### src/rtl/uart_tx_arbiter.sv
// uart_tx_arbiter
// Shares one UART transmit byte channel between N_REQ producers. Requesters are
// served one byte at a time in round-robin order. A single holding register
// keeps the byte on UART_TX until the UART consumes it. tx_count records
// completed bytes and wraps at 2^CNT_W.
//
// Optional build macro: UART_TX_ARB_LOCK_EN
//   Adds the req_last input. After a byte completes with req_last=0, the grant
//   stays with the same requester until a byte with req_last=1 completes, so
//   multi-byte messages reach the UART unbroken.
//
// state  | meaning
// S_IDLE | nothing held; choose a requester and accept its byte this cycle
// S_SEND | byte held on UART_TX with valid high; wait for UART_TX_ready

module uart_tx_arbiter #(
  parameter int N_REQ = 2,
  parameter int CNT_W = 16,
  localparam int GW = (N_REQ > 1) ? $clog2(N_REQ) : 1
) (
  input  logic               CLK,
  input  logic               RESET,
  input  logic [N_REQ-1:0]   req_valid,
  input  logic [8*N_REQ-1:0] req_data,
`ifdef UART_TX_ARB_LOCK_EN
  input  logic [N_REQ-1:0]   req_last,
`endif
  output logic [N_REQ-1:0]   req_ready,
  output logic [7:0]         UART_TX,
  output logic               UART_TX_valid,
  input  logic               UART_TX_ready,
  output logic [GW-1:0]      grant_id,
  output logic               busy,
  output logic [CNT_W-1:0]   tx_count
);

  typedef enum logic {
    S_IDLE = 1'b0,
    S_SEND = 1'b1
  } state_t;

  state_t             r_state;
  state_t             w_state_nxt;
  logic [GW-1:0]      r_last_grant;
  logic [GW-1:0]      r_grant;
  logic [7:0]         r_tx;
  logic [CNT_W-1:0]   r_count;

  logic               w_any;
  logic [GW-1:0]      w_pick;
  logic [7:0]         w_byte;
  logic               w_accept;
  logic               w_complete;
  logic [N_REQ-1:0]   w_ready;

`ifdef UART_TX_ARB_LOCK_EN
  logic               r_lock;
  logic               r_lock_last;
`endif

  // Index base+step, reduced modulo N_REQ without a divider (step <= N_REQ).
  function automatic logic [GW-1:0] rr_index(input logic [GW-1:0] base, input int step);
    int s;
    s = int'(base) + step;
    if (s >= N_REQ) s = s - N_REQ;
    return GW'(s);
  endfunction

  // Round-robin search starting just after the last completed grant; a held
  // lock restricts eligibility to the current owner.
  always_comb begin
    w_any  = 1'b0;
    w_pick = '0;
    for (int k = 1; k <= N_REQ; k++) begin
      if (!w_any && req_valid[rr_index(r_last_grant, k)]) begin
        w_any  = 1'b1;
        w_pick = rr_index(r_last_grant, k);
      end
    end
`ifdef UART_TX_ARB_LOCK_EN
    if (r_lock) begin
      w_any  = req_valid[r_grant];
      w_pick = r_grant;
    end
`endif
  end

  assign w_byte = req_data[{w_pick, 3'b000} +: 8];

  // State register.
  always_ff @(posedge CLK or posedge RESET) begin
    if (RESET) r_state <= S_IDLE;
    else       r_state <= w_state_nxt;
  end

  // Next state plus the accept/complete strobes and the combinational ready.
  always_comb begin
    w_state_nxt = r_state;
    w_accept    = 1'b0;
    w_complete  = 1'b0;
    w_ready     = '0;
    case (r_state)
      S_IDLE: begin
        if (w_any) begin
          w_accept        = 1'b1;
          w_ready[w_pick] = 1'b1;
          w_state_nxt     = S_SEND;
        end
      end
      S_SEND: begin
        if (UART_TX_ready) begin
          w_complete  = 1'b1;
          w_state_nxt = S_IDLE;
        end
      end
      default: w_state_nxt = S_IDLE;
    endcase
  end

  // Holding register and owner index, loaded on accept and stable in SEND.
  always_ff @(posedge CLK or posedge RESET) begin
    if (RESET) begin
      r_tx    <= 8'h00;
      r_grant <= '0;
    end else if (w_accept) begin
      r_tx    <= w_byte;
      r_grant <= w_pick;
    end
  end

  // Round-robin pointer and byte counter advance only when the UART takes a byte.
  always_ff @(posedge CLK or posedge RESET) begin
    if (RESET) begin
      r_last_grant <= GW'(N_REQ - 1);
      r_count      <= '0;
    end else if (w_complete) begin
      r_last_grant <= r_grant;
      r_count      <= r_count + CNT_W'(1);
    end
  end

`ifdef UART_TX_ARB_LOCK_EN
  // Message lock: remember req_last of the held byte, lock on completion if the
  // message is not finished.
  always_ff @(posedge CLK or posedge RESET) begin
    if (RESET) begin
      r_lock      <= 1'b0;
      r_lock_last <= 1'b1;
    end else begin
      if (w_accept)   r_lock_last <= req_last[w_pick];
      if (w_complete) r_lock      <= ~r_lock_last;
    end
  end
`endif

  // Valid and busy come straight from the state flop so reset drops them at once.
  assign UART_TX_valid = (r_state == S_SEND);
  assign busy          = (r_state == S_SEND);
  assign UART_TX       = r_tx;
  assign grant_id      = r_grant;
  assign tx_count      = r_count;
  assign req_ready     = w_ready;

endmodule

### config.mk
export PLATFORM = asap7
export DESIGN_NAME = uart_tx_arbiter
export DESIGN_NICKNAME = d
export VERILOG_FILES = /design/src/rtl/uart_tx_arbiter.sv
export SDC_FILE = /design/constraint.sdc
export NUM_CORES = 1
export LEC_CHECK = 0
export BUFFER_PORTS_ARGS = -buffer_cell BUFx2_ASAP7_75t_R
export CORE_MARGIN = 2
export CORE_UTILIZATION = 30
export CORNER = WC
export CTS_BUF_LIST = BUFx8_ASAP7_75t_R
export DETAILED_ROUTE_END_ITERATION = 12
export GPL_TIMING_DRIVEN = 0
export PLACE_DENSITY = 0.49
export SLEW_MARGIN = 25
export SYNTH_ARGS = -nofsm -noshare
export SYNTH_HDL_FRONTEND = slang
export SYNTH_SLANG_ARGS = --single-unit
### constraint.sdc
# times in ps, capacitances in fF
create_clock -name CLK -period 530 [get_ports CLK]
set_clock_uncertainty 10 [all_clocks]
set_input_delay 79.5 -clock CLK [delete_from_list [all_inputs] [get_ports CLK]]
set_output_delay 79.5 -clock CLK [all_outputs]
set_load 2 [all_outputs]
==> results.py, run 1 <==
metrics = {
    "outcome": {
        "status": "finished clean",
    },
    "worst_setup_path": {
        "start_kind": "flop",
        "max_stage_delay_ps": 81,
        "cp.arrival_ps": 382,
        "crit_chain": "BUFx2 -> OAI21x1 -> OA211x2 -> BUFx2 -> BUFx2",
        "reg2reg_from": "tx_count[3]$_DFFE_PP0P_",
        "cp_common_cell": "BUFx2",
        "cp_num_buf_inv": 3,
        "critPathMaxFanout": 9,
        "cp-end-kind": "output port",
        "cp-startpoint": "r_last_grant$_DFFE_PP1P_",
        "criticalPathCategory": "reg2out",
        "slowest_stage": "DFFASRHQNx1",
        "cp.required_ps": 441,
        "crit_family": "compound AO/OA/AOI/OAI gates",
    },
    "final_layout": {
        "nFillCells": 344,
        "area_delta_synth_final_pct": 34.7,
        "final_area_sq_um": 27.5,
        "multi_input_area_sq_um": 8.25,
        "seq_area_sq_um": 10.2,
        "nets": 239,
        "layout-drive-gt1-share_pct": 43.3,
        "n_antenna_cell": 0,
    },
    "routing": {
        "drt_iter0_drc": 30,
        "wl_microns": 450,
        "antenna_left": 0,
        "first_pass_iters": 4,
        "viasPerCell": 5.40,
        "routedWlPerCell_microns": 1.64,
        "drc_errors": 0,
        "vias": 1484,
    },
    "synthesis": {
        "synth_compound_area_share_pct": 17.4,
        "yosysWarnings": 1,
        "yosysSeqAreaShare_pct": 50.2,
        "avgSynthCellArea_sq_um": 0.148,
        "synthCells": 138,
        "yosys.area_share.simple_pct": 13.4,
        "ys_ff_latch": 27,
        "synth_flop_cell": "DFFASRHQNx1",
        "post_synth_xor_area_fraction_pct": 9.73,
        "ys_types": 21,
        "synth-adder-area-share_pct": 0,
        "synth_comb_area_leader": "compound AO/OA/AOI/OAI gates",
        "syn_area_sq_um": 20.4,
        "ys_async_sr_fraction_pct": 100,
    },
    "die": {
        "core-area_sq_um": 63.8,
        "initial_utilization_pct": 31.9,
        "die_w_microns": 12.2,
        "io_pins": 50,
        "rows": 29,
        "fp.dieH_microns": 12.2,
        "die-area_sq_um": 150,
    },
    "timing": {
        "setup_tns_ps": 0,
        "fin_hold_ws_ps": 19.7,
        "fin_crit_sh_pct": 88.9,
        "maxSlewViolCount": 0,
        "setup_violations": 0,
        "fin_crit_ps": 471,
        "finalWorstSetupSlack_ps": 58.8,
        "max-slew-margin-rel_pct": 67.3,
        "rsz0062_at_grt": "false",
        "max_freq_mhz": 2120,
        "worst_pin_slew_ps": 105,
        "hold_viol": 0,
    },
    "clocking": {
        "clock_sinks": 27,
        "root_buffer": "BUFx8",
        "cts_buffer_depth": 2,
        "cts_resized": 0,
        "cts_tree": "done",
        "htree_levels": 1,
        "ctsHoldBuffers": 0,
        "clock_latency_ps": 65,
        "cts_buffers": 3,
        "cts.clk_slew.worst_paths_ps": 28,
        "cts_setup_buffers": 0,
    },
    "global_route": {
        "grt_first_pass_wirelength_microns": 720,
        "grt_max_degree": 16,
        "grt_overflow": 0,
        "grt_usage_pct": 3.71,
        "grt_pass1_vias": 1413,
    },
    "placement": {
        "numPortBuffers": 48,
        "routabilityCongestion": 0.530,
        "postPlaceCellArea_sq_um": 26.9,
        "preCtsSetupSlack_ps": 97.9,
        "dpl.hpwl_microns": 377,
    },
    "worst_hold_path": {
        "hp-class": "in2async",
    },
    "power_and_ir_drop": {
        "power_mw": 0.182,
        "power.leakage_nw": 234,
        "power_density_nw_per_um2": 6630,
        "ir_drop_mv": 1.30,
    },
    "run": {
        "max-cap-violations": 0,
    },
}
-- cells by family after synthesis --
kind of cell | count (synthesis)
and+or+nand+nor | 29
DFF | 27
buffers and inverters | 36
other | 1
AOI/OAI and AO/OA | 33
xor gates and xnor gates | 12
-- report_power, final --
group	internal (mW)	switching [mW]
registers	0.0643	0.0128
logic	0.0391	0.0356
clock network	0.0155	0.0143
-- worst register-to-register path, stage by stage, from the launching register on --
cell         delay [ps]
DFFASRHQNx1         109
OR2x2                46
OR5x1                98
BUFx6f               48
OR3x1                47
XNOR2x2              44
-- placed cells by master, fill, tap and decap left out, drive strengths merged, types with 5 or more instances in the layout --
master	n
OA211	8
INV	30
OAI21	5
XNOR2	12
DFFASRHQN	27
AO21	8
NAND2	7
OA21	9
TIEHI	27
OR4	5
BUF	59
-- stage by stage --
stage	std cells	util, %
3_5_place_dp	271	42.1
6_report	275	43.0
2_1_floorplan	164	-
3_3_place_gp	270	41.8
4_1_cts	275	43.0
5_1_grt	275	43.0
-- routing by layer --
| layer | up-vias | track usage [%] | share of wire [%] | wire length (microns) |
|---|---|---|---|---|
| M4 | 39 | 1.54 | 8.9 | 40 |
| M6 | 0 | 0 | 0 | 0 |
| M2 | 787 | 7.39 | 36 | 161 |
| M5 | 0 | 2.37 | 11 | 51 |
| M1 | 572 | - | - | - |
| M3 | 86 | 6.95 | 44 | 196 |
| M7 | - | 0 | 0 | 0 |
-- state kept, by name, indices dropped and copies added, names as in the netlist --
| register | count |
|---|---|
| UART_TX_valid | 1 |
| r_last_grant | 1 |
| UART_TX | 8 |
| tx_count | 16 |
| grant_id | 1 |
-- cell usage after synthesis, types with 2 or more instances --
library cell	instances	area, sq um
AND2x2	4	0.350
AO21x1	8	0.700
AOI21x1	2	0.233
BUFx2	6	0.437
DFFASRHQNx1	27	10.2
INVx1	29	1.27
NAND2x1	7	0.612
NOR2x1	2	0.175
OA211x2	8	0.933
OA21x2	9	0.919
OAI21x1	5	0.583
OR2x2	3	0.262
OR3x1	3	0.262
OR4x1	5	0.510
OR5x1	4	0.467
XNOR2x1	4	0.700
XNOR2x2	8	1.28
-- final timing paths --
path                            cells after the start  slack [ps]                  endpoint
worst max-delay path                                5          59              req_ready[0]
worst min-delay path                                2          20   tx_count[7]$_DFFE_PP0P_
worst max register to register                      5         103  tx_count[14]$_DFFE_PP0P_
worst min register to register                      1          75  r_last_grant$_DFFE_PP1P_
max in group asynchronous                           3         404    UART_TX[3]$_DFFE_PP0P_
min in group CLK                                    3          41   UART_TX_valid$_DFF_PP0_
-- final cells by class --
class,count,area share [%]
clock buffers,3,1.91
plain buffers,7,2.12
flip-flops and latches,27,37.3
inverters,29,4.67
tie cells,27,4.30
clock inverters,1,0.212
well taps,58,6.16
multi-input cells,74,30.1
repair buffers,49,13.3
No activity file was read; power rests on OpenSTA's default activity.
==> run 2: changes to the inputs <==
--- a/config.mk
+++ b/config.mk
@@ -5,14 +5,15 @@
 export SDC_FILE = /design/constraint.sdc
 export NUM_CORES = 1
 export LEC_CHECK = 0
-export BUFFER_PORTS_ARGS = -buffer_cell BUFx2_ASAP7_75t_R
-export CORE_MARGIN = 2
+export ABC_AREA = 1
+export BUFFER_PORTS_ARGS = -buffer_cell BUFx4_ASAP7_75t_R
+export CORE_MARGIN = 3
 export CORE_UTILIZATION = 30
 export CORNER = WC
 export CTS_BUF_LIST = BUFx8_ASAP7_75t_R
 export DETAILED_ROUTE_END_ITERATION = 12
 export GPL_TIMING_DRIVEN = 0
-export PLACE_DENSITY = 0.49
+export PLACE_DENSITY = 0.48
 export SLEW_MARGIN = 25
 export SYNTH_ARGS = -nofsm -noshare
 export SYNTH_HDL_FRONTEND = slang
==> run 2 against run 1 <==
Area after synthesis is 21% higher; via count is 8.3% higher; combinational power is 55% higher; synthesized cell count is 22% higher; die area is 51% higher; critical endpoint unchanged; highest routed layer unchanged.
==> results.py, run 2 <==
metrics = {
    "outcome": {
        "status": "finished clean",
    },
    "power_and_ir_drop": {
        "ir_drop_mv": 1.67,
        "power_frac_seq_pct": 35.1,
        "intPower_mw": 0.134,
        "p_clk_share_pct": 13.5,
        "combPwrFrac_pct": 51.4,
        "power_density_nw_per_um2": 6720,
        "power_mw": 0.226,
        "switching_share_pct": 40.4,
        "power.leakage_nw": 329,
        "power.switching_mw": 0.0913,
    },
    "clocking": {
        "cts_setup_buffers": 0,
        "cts_resized": 0,
        "htree_levels": 1,
        "ctsHoldBuffers": 0,
        "root_buffer": "BUFx8",
        "clock_sinks": 27,
        "cts_tree": "done",
        "cts_buffers": 3,
        "clock_latency_ps": 67,
        "cts.clk_slew.worst_paths_ps": 27,
        "cts_buffer_depth": 2,
    },
    "final_layout": {
        "layout-drive-gt1-share_pct": 35.2,
        "final_cells": 314,
        "n_antenna_cell": 0,
        "final_cell_mix": "49 x BUFx4, 31 x INVx1, 27 x DFFASRHQNx1, 27 x TIEHIx1, 24 x NOR2x1",
        "nets": 272,
        "final_common_cell": "BUFx4",
        "largest_reg_flops": 16,
        "final_util_pct": 43.2,
        "area_delta_synth_final_pct": 36.3,
        "final_area_sq_um": 33.6,
    },
    "routing": {
        "first_pass_iters": 2,
        "routedWlPerCell_microns": 1.81,
        "vias": 1607,
        "drc_errors": 0,
        "drt_iter0_drc": 10,
        "viasPerCell": 5.12,
        "wl_microns": 567,
        "antenna_left": 0,
    },
    "worst_setup_path": {
        "critPathMaxFanout": 9,
        "r2r_cells": 6,
        "cp-startpoint": "r_last_grant$_DFFE_PP1P_",
        "cp.arrival_ps": 408,
        "r2r_slack_ps": 144,
        "criticalPathCategory": "reg2out",
        "start_kind": "flop",
        "reg2reg_from": "tx_count[2]$_DFFE_PP0P_",
        "cp.required_ps": 441,
        "cp-end-kind": "output port",
        "crit-reg2reg-capture": "tx_count[8]$_DFFE_PP0P_",
        "crit_end": "req_ready[0]",
    },
    "timing": {
        "finalWorstSetupSlack_ps": 32.8,
        "hold_viol": 0,
        "fin_crit_sh_pct": 93.8,
        "fin_hold_ws_ps": 20.7,
        "fin_crit_ps": 497,
        "worst_pin_slew_ps": 203,
        "maxSlewViolCount": 0,
        "rsz0062_at_grt": "false",
        "setup_tns_ps": 0,
        "setup_violations": 0,
        "max_freq_mhz": 2010,
        "max-slew-margin-rel_pct": 36.4,
    },
    "placement": {
        "preCtsSetupSlack_ps": 97.3,
        "place_inst": 310,
        "routabilityCongestion": 0.509,
        "numPortBuffers": 49,
        "postPlaceCellArea_sq_um": 33.0,
        "dpl.hpwl_microns": 490,
    },
    "global_route": {
        "grtUsagem2_pct": 6.18,
        "grt_usage_pct": 3.11,
        "grt_pass1_vias": 1612,
        "grt_first_pass_wirelength_microns": 879,
        "grt_max_degree": 16,
        "top_usage_layer": "M2",
        "m4_usage_pct": 1.64,
        "use_m3_pct": 5.20,
        "grt_overflow": 0,
    },
    "synthesis": {
        "syn_area_sq_um": 24.7,
        "yosysSeqAreaShare_pct": 41.5,
        "post-synth-top-count-cell": "INVx1",
        "synthCells": 169,
        "yosys.area.top_type": "DFFASRHQNx1",
        "ys_types": 23,
        "synth_flop_cell": "DFFASRHQNx1",
        "ys_top_cells_by_area": "DFFASRHQNx1 41%, NOR2x1 8.5%, NAND3x1 7.2%, XOR2x2 6.5%, INVx1 5.7%",
        "synth_common_cells": "32 x INVx1, 27 x DFFASRHQNx1, 24 x NOR2x1",
        "ys_ff_latch": 27,
        "yosys.area.top_type_share_pct": 41.5,
        "avgSynthCellArea_sq_um": 0.146,
        "yosysWarnings": 1,
        "ys_async_sr_fraction_pct": 100,
    },
    "die": {
        "initial_utilization_pct": 31.7,
        "io_pins": 50,
        "rows": 32,
        "core-area_sq_um": 77.9,
        "fp.dieH_microns": 15.1,
        "die-area_sq_um": 227,
        "die_w_microns": 15.1,
    },
    "run": {
        "max-cap-violations": 0,
    },
    "worst_hold_path": {
        "hp-class": "in2async",
    },
}
## run 2: power by group through the flow
stage                     clock (mW)  combinational, mW  sequential [mW]
after floorplan                    0             0.0782           0.0787
after global placement             0              0.118           0.0805
after detailed placement           0              0.119           0.0806
after CTS                     0.0318              0.119           0.0795
after global routing          0.0330              0.124           0.0807
final                         0.0305              0.116           0.0793
## run 2: cell type report
class                      count  area (sq um)
buffer                         3         0.408
clock buffer                   3         0.525
clock inverter                 1        0.0583
fill                         451          44.3
inverter                      39          1.98
multi-input combinational     99          12.0
sequential                    27          10.2
tap                           64          1.87
tie                           27          1.18
timing repair buffer          51          5.35
## run 2: kinds of logic (layout without fill, tap and decap cells)
family / Yosys count / in the layout / synth area share, %
AND/OR/NAND/NOR: 63 / 63 / 29.6
buffers and inverters: 42 / 97 / 9.63
flip-flops: 27 / 27 / 41.5
AO/OA/AOI/OAI: 26 / 26 / 12.6
XOR/XNOR: 10 / 10 / 6.50
other: 1 / 27 / 0.177
## run 2: worst min-delay path by stage
stage,to,slack [ps],cells past startpoint
2_1_floorplan,UART_TX[0]$_DFFE_PP0P_,69,1
3_3_place_gp,UART_TX[6]$_DFFE_PP0P_,74,1
3_5_place_dp,UART_TX[0]$_DFFE_PP0P_,73,1
4_1_cts,UART_TX[1]$_DFFE_PP0P_,19,2
5_1_grt,UART_TX[1]$_DFFE_PP0P_,18,2
6_report,UART_TX[1]$_DFFE_PP0P_,21,2
## run 2: worst max-delay path, cell delays in order (launching register included)
cell	delay, ps
DFFASRHQNx1	106
OAI21x1	107
INVx6	49
NOR2x2	30
BUFx4	43
## run 2: metal layers
layer | vias to the layer above | routed length [microns] | part of all wire [%]
M1 | 650 | - | -
M2 | 849 | 216 | 38
M3 | 75 | 231 | 41
M4 | 33 | 57 | 10
M5 | 0 | 61 | 11
M6 | 0 | 0 | 0
M7 | - | 0 | 0
==> run 3: changes to the inputs <==
--- a/config.mk
+++ b/config.mk
@@ -13,7 +13,7 @@
 export CTS_BUF_LIST = BUFx8_ASAP7_75t_R
 export DETAILED_ROUTE_END_ITERATION = 12
 export GPL_TIMING_DRIVEN = 0
-export PLACE_DENSITY = 0.48
+export PLACE_DENSITY = 0.49
 export SLEW_MARGIN = 25
 export SYNTH_ARGS = -nofsm -noshare
 export SYNTH_HDL_FRONTEND = slang
==> constraint.sdc (replaced) <==
# times in ps, capacitances in fF
create_clock -name CLK -period 420 [get_ports CLK]
set_clock_uncertainty 10 [all_clocks]
set_input_delay 63 -clock CLK [delete_from_list [all_inputs] [get_ports CLK]]
set_output_delay 63 -clock CLK [all_outputs]
set_load 2 [all_outputs]
==> run 3 against run 2 <==
Total power grew 28%; sequential share of layout area shrank 0.48 points; routed wire length up 1.1%; critical path type unchanged; first-iteration DRC count grew 70%; non-clock buffer count is 6 higher; largest cell class unchanged; largest power group unchanged; global-route usage hardly changed; critical endpoint unchanged; worst hold slack improved by 0.99 ps.
==> results.py, run 3 (synthesized netlist as in run 2, its figures left out) <==
metrics = {
    "outcome": {
        "status": "finished clean",
    },
    "routing": {
        "viasPerCell": 5.17,
        "route.m4.wl_microns": 69,
        "wl_microns": 573,
        "antenna_left": 0,
        "drt_iter0_drc": 17,
        "vias": 1655,
        "first_pass_iters": 4,
        "routedWlPerCell_microns": 1.79,
        "m3_length_microns": 231,
        "drc_errors": 0,
        "wl_m2_microns": 209,
    },
    "placement": {
        "place_inst": 310,
        "numPortBuffers": 49,
        "preCtsSetupSlack_ps": 15.6,
        "routabilityCongestion": 0.518,
        "dpl.hpwl_microns": 489,
    },
    "worst_setup_path": {
        "crit-reg2reg-capture": "tx_count[8]$_DFFE_PP0P_",
        "critPathMaxFanout": 6,
        "reg2reg_from": "tx_count[2]$_DFFE_PP0P_",
        "start_kind": "flop",
        "cp.required_ps": 347,
        "criticalPathCategory": "reg2out",
        "cp.arrival_ps": 324,
        "r2r_slack_ps": 32,
        "cp-end-kind": "output port",
        "r2r_cells": 6,
    },
    "timing": {
        "finalWorstSetupSlack_ps": 23.1,
        "max_freq_mhz": 2520,
        "fin_crit_sh_pct": 94.5,
        "fin_crit_ps": 397,
        "setup_violations": 0,
        "maxSlewViolCount": 0,
        "max-slew-margin-rel_pct": 71.5,
        "rsz0062_at_grt": "false",
        "worst_pin_slew_ps": 91.3,
        "setup_tns_ps": 0,
        "hold_viol": 0,
    },
    "final_layout": {
        "final_cells": 320,
        "final_common_cell": "BUFx4",
        "final_util_pct": 43.8,
        "final_cell_mix": "49 x BUFx4, 31 x INVx1, 27 x DFFASRHQNx1, 27 x TIEHIx1, 24 x NOR2x1",
        "nFillCells": 451,
        "nets": 278,
        "layout-drive-gt1-share_pct": 36.7,
        "n_antenna_cell": 0,
        "area_delta_synth_final_pct": 38.5,
        "largest_reg_flops": 16,
    },
    "power_and_ir_drop": {
        "switching_share_pct": 40.4,
        "combPwrFrac_pct": 52.1,
        "intPower_mw": 0.172,
        "power_density_nw_per_um2": 8470,
        "p_clk_share_pct": 13.8,
        "ir_drop_mv": 2.49,
        "power_mw": 0.289,
        "power.leakage_nw": 338,
        "power_frac_seq_pct": 34.2,
        "power.switching_mw": 0.117,
    },
    "die": {
        "initial_utilization_pct": 31.7,
        "die-area_sq_um": 227,
        "die_w_microns": 15.1,
        "fp.dieH_microns": 15.1,
        "rows": 32,
        "core-area_sq_um": 77.9,
        "io_pins": 50,
    },
    "global_route": {
        "grt_usage_pct": 3.13,
        "grt_pass1_vias": 1673,
        "grt_first_pass_wirelength_microns": 890,
        "grt_max_degree": 17,
        "grt_overflow": 0,
    },
    "clocking": {
        "cts_buffers": 3,
        "cts_resized": 0,
        "cts_tree": "done",
        "clock_latency_ps": 67,
        "clock_sinks": 27,
        "htree_levels": 1,
        "root_buffer": "BUFx8",
        "cts.clk_slew.worst_paths_ps": 29,
        "cts_buffer_depth": 2,
    },
    "run": {
        "max-cap-violations": 0,
    },
    "worst_hold_path": {
        "hp-class": "in2async",
    },
}
-- run 3: cell count changes in the layout (fill, tap and decap cells not counted) --
cell,before,now
BUFx6f,1,2
INVx2,6,5
INVx4,0,1
BUFx2,2,7
-- run 3: timing repair --
action	CTS	global route
setup endpoints to repair	2	1
setup buffers	3	2
hold buffers	1	0
pin swaps	1	0
endpoints found under the hold margin	1	0
-- run 3: critical path, cell delays in order (launching register included) --
cell         delay (ps)
DFFASRHQNx1         116
INVx5                28
AO21x2               42
NOR2x2               25
BUFx4                45
-- run 3: cell type report --
cell class | count | area [sq um] | share of cell area [%]
Tie cell | 27 | 1.18 | 3.46
Inverter | 39 | 1.98 | 5.80
Multi-Input combinational cell | 99 | 12.0 | 35.2
Tap cell | 64 | 1.87 | 5.46
Buffer | 3 | 0.408 | 1.20
Timing Repair Buffer | 57 | 5.86 | 17.2
Clock inverter | 1 | 0.0875 | 0.256
Sequential cell | 27 | 10.2 | 30.0
Clock buffer | 3 | 0.525 | 1.54
-- run 3: worst max path at each step --
stage / from / endpoint / slack (ps) / cells past startpoint
after floorplan: tx_count[2]$_DFFE_PP0P_ / tx_count[8]$_DFFE_PP0P_ / 52 / 6
after global placement: r_last_grant$_DFFE_PP1P_ / req_ready[0] / 16 / 4
after detailed placement: r_last_grant$_DFFE_PP1P_ / req_ready[0] / 16 / 4
after CTS: UART_TX_valid$_DFF_PP0_ / req_ready[0] / 5 / 4
after global routing: tx_count[2]$_DFFE_PP0P_ / tx_count[8]$_DFFE_PP0P_ / 13 / 6
final: UART_TX_valid$_DFF_PP0_ / req_ready[0] / 23 / 4
-- run 3: power groups by stage --
| stage | Sequential [mW] | Combinational [mW] | Clock [mW] |
|---|---|---|---|
| after floorplan | 0.0993 | 0.0987 | 0 |
| after global placement | 0.101 | 0.149 | 0 |
| after detailed placement | 0.101 | 0.150 | 0 |
| after CTS | 0.0993 | 0.153 | 0.0408 |
| after global routing | 0.101 | 0.161 | 0.0421 |
| final | 0.0989 | 0.151 | 0.0398 |
-- run 3: per-layer routing --
metal	up-vias	part of all wire, %	track usage [%]
M1	662	-	-
M4	30	12	2.24
M6	0	0	0
M5	0	11	2.10
M7	-	0	0
M2	890	36	6.09
M3	73	40	5.15
-- run 3: stage by stage --
step                      instance area (sq um)  hold WS, ps
final                                      34.2         21.7
after global routing                       34.2         20.9
after CTS                                  34.0         21.5
after detailed placement                   33.0         70.9
after global placement                     32.7         71.9
after floorplan                            25.8         61.1
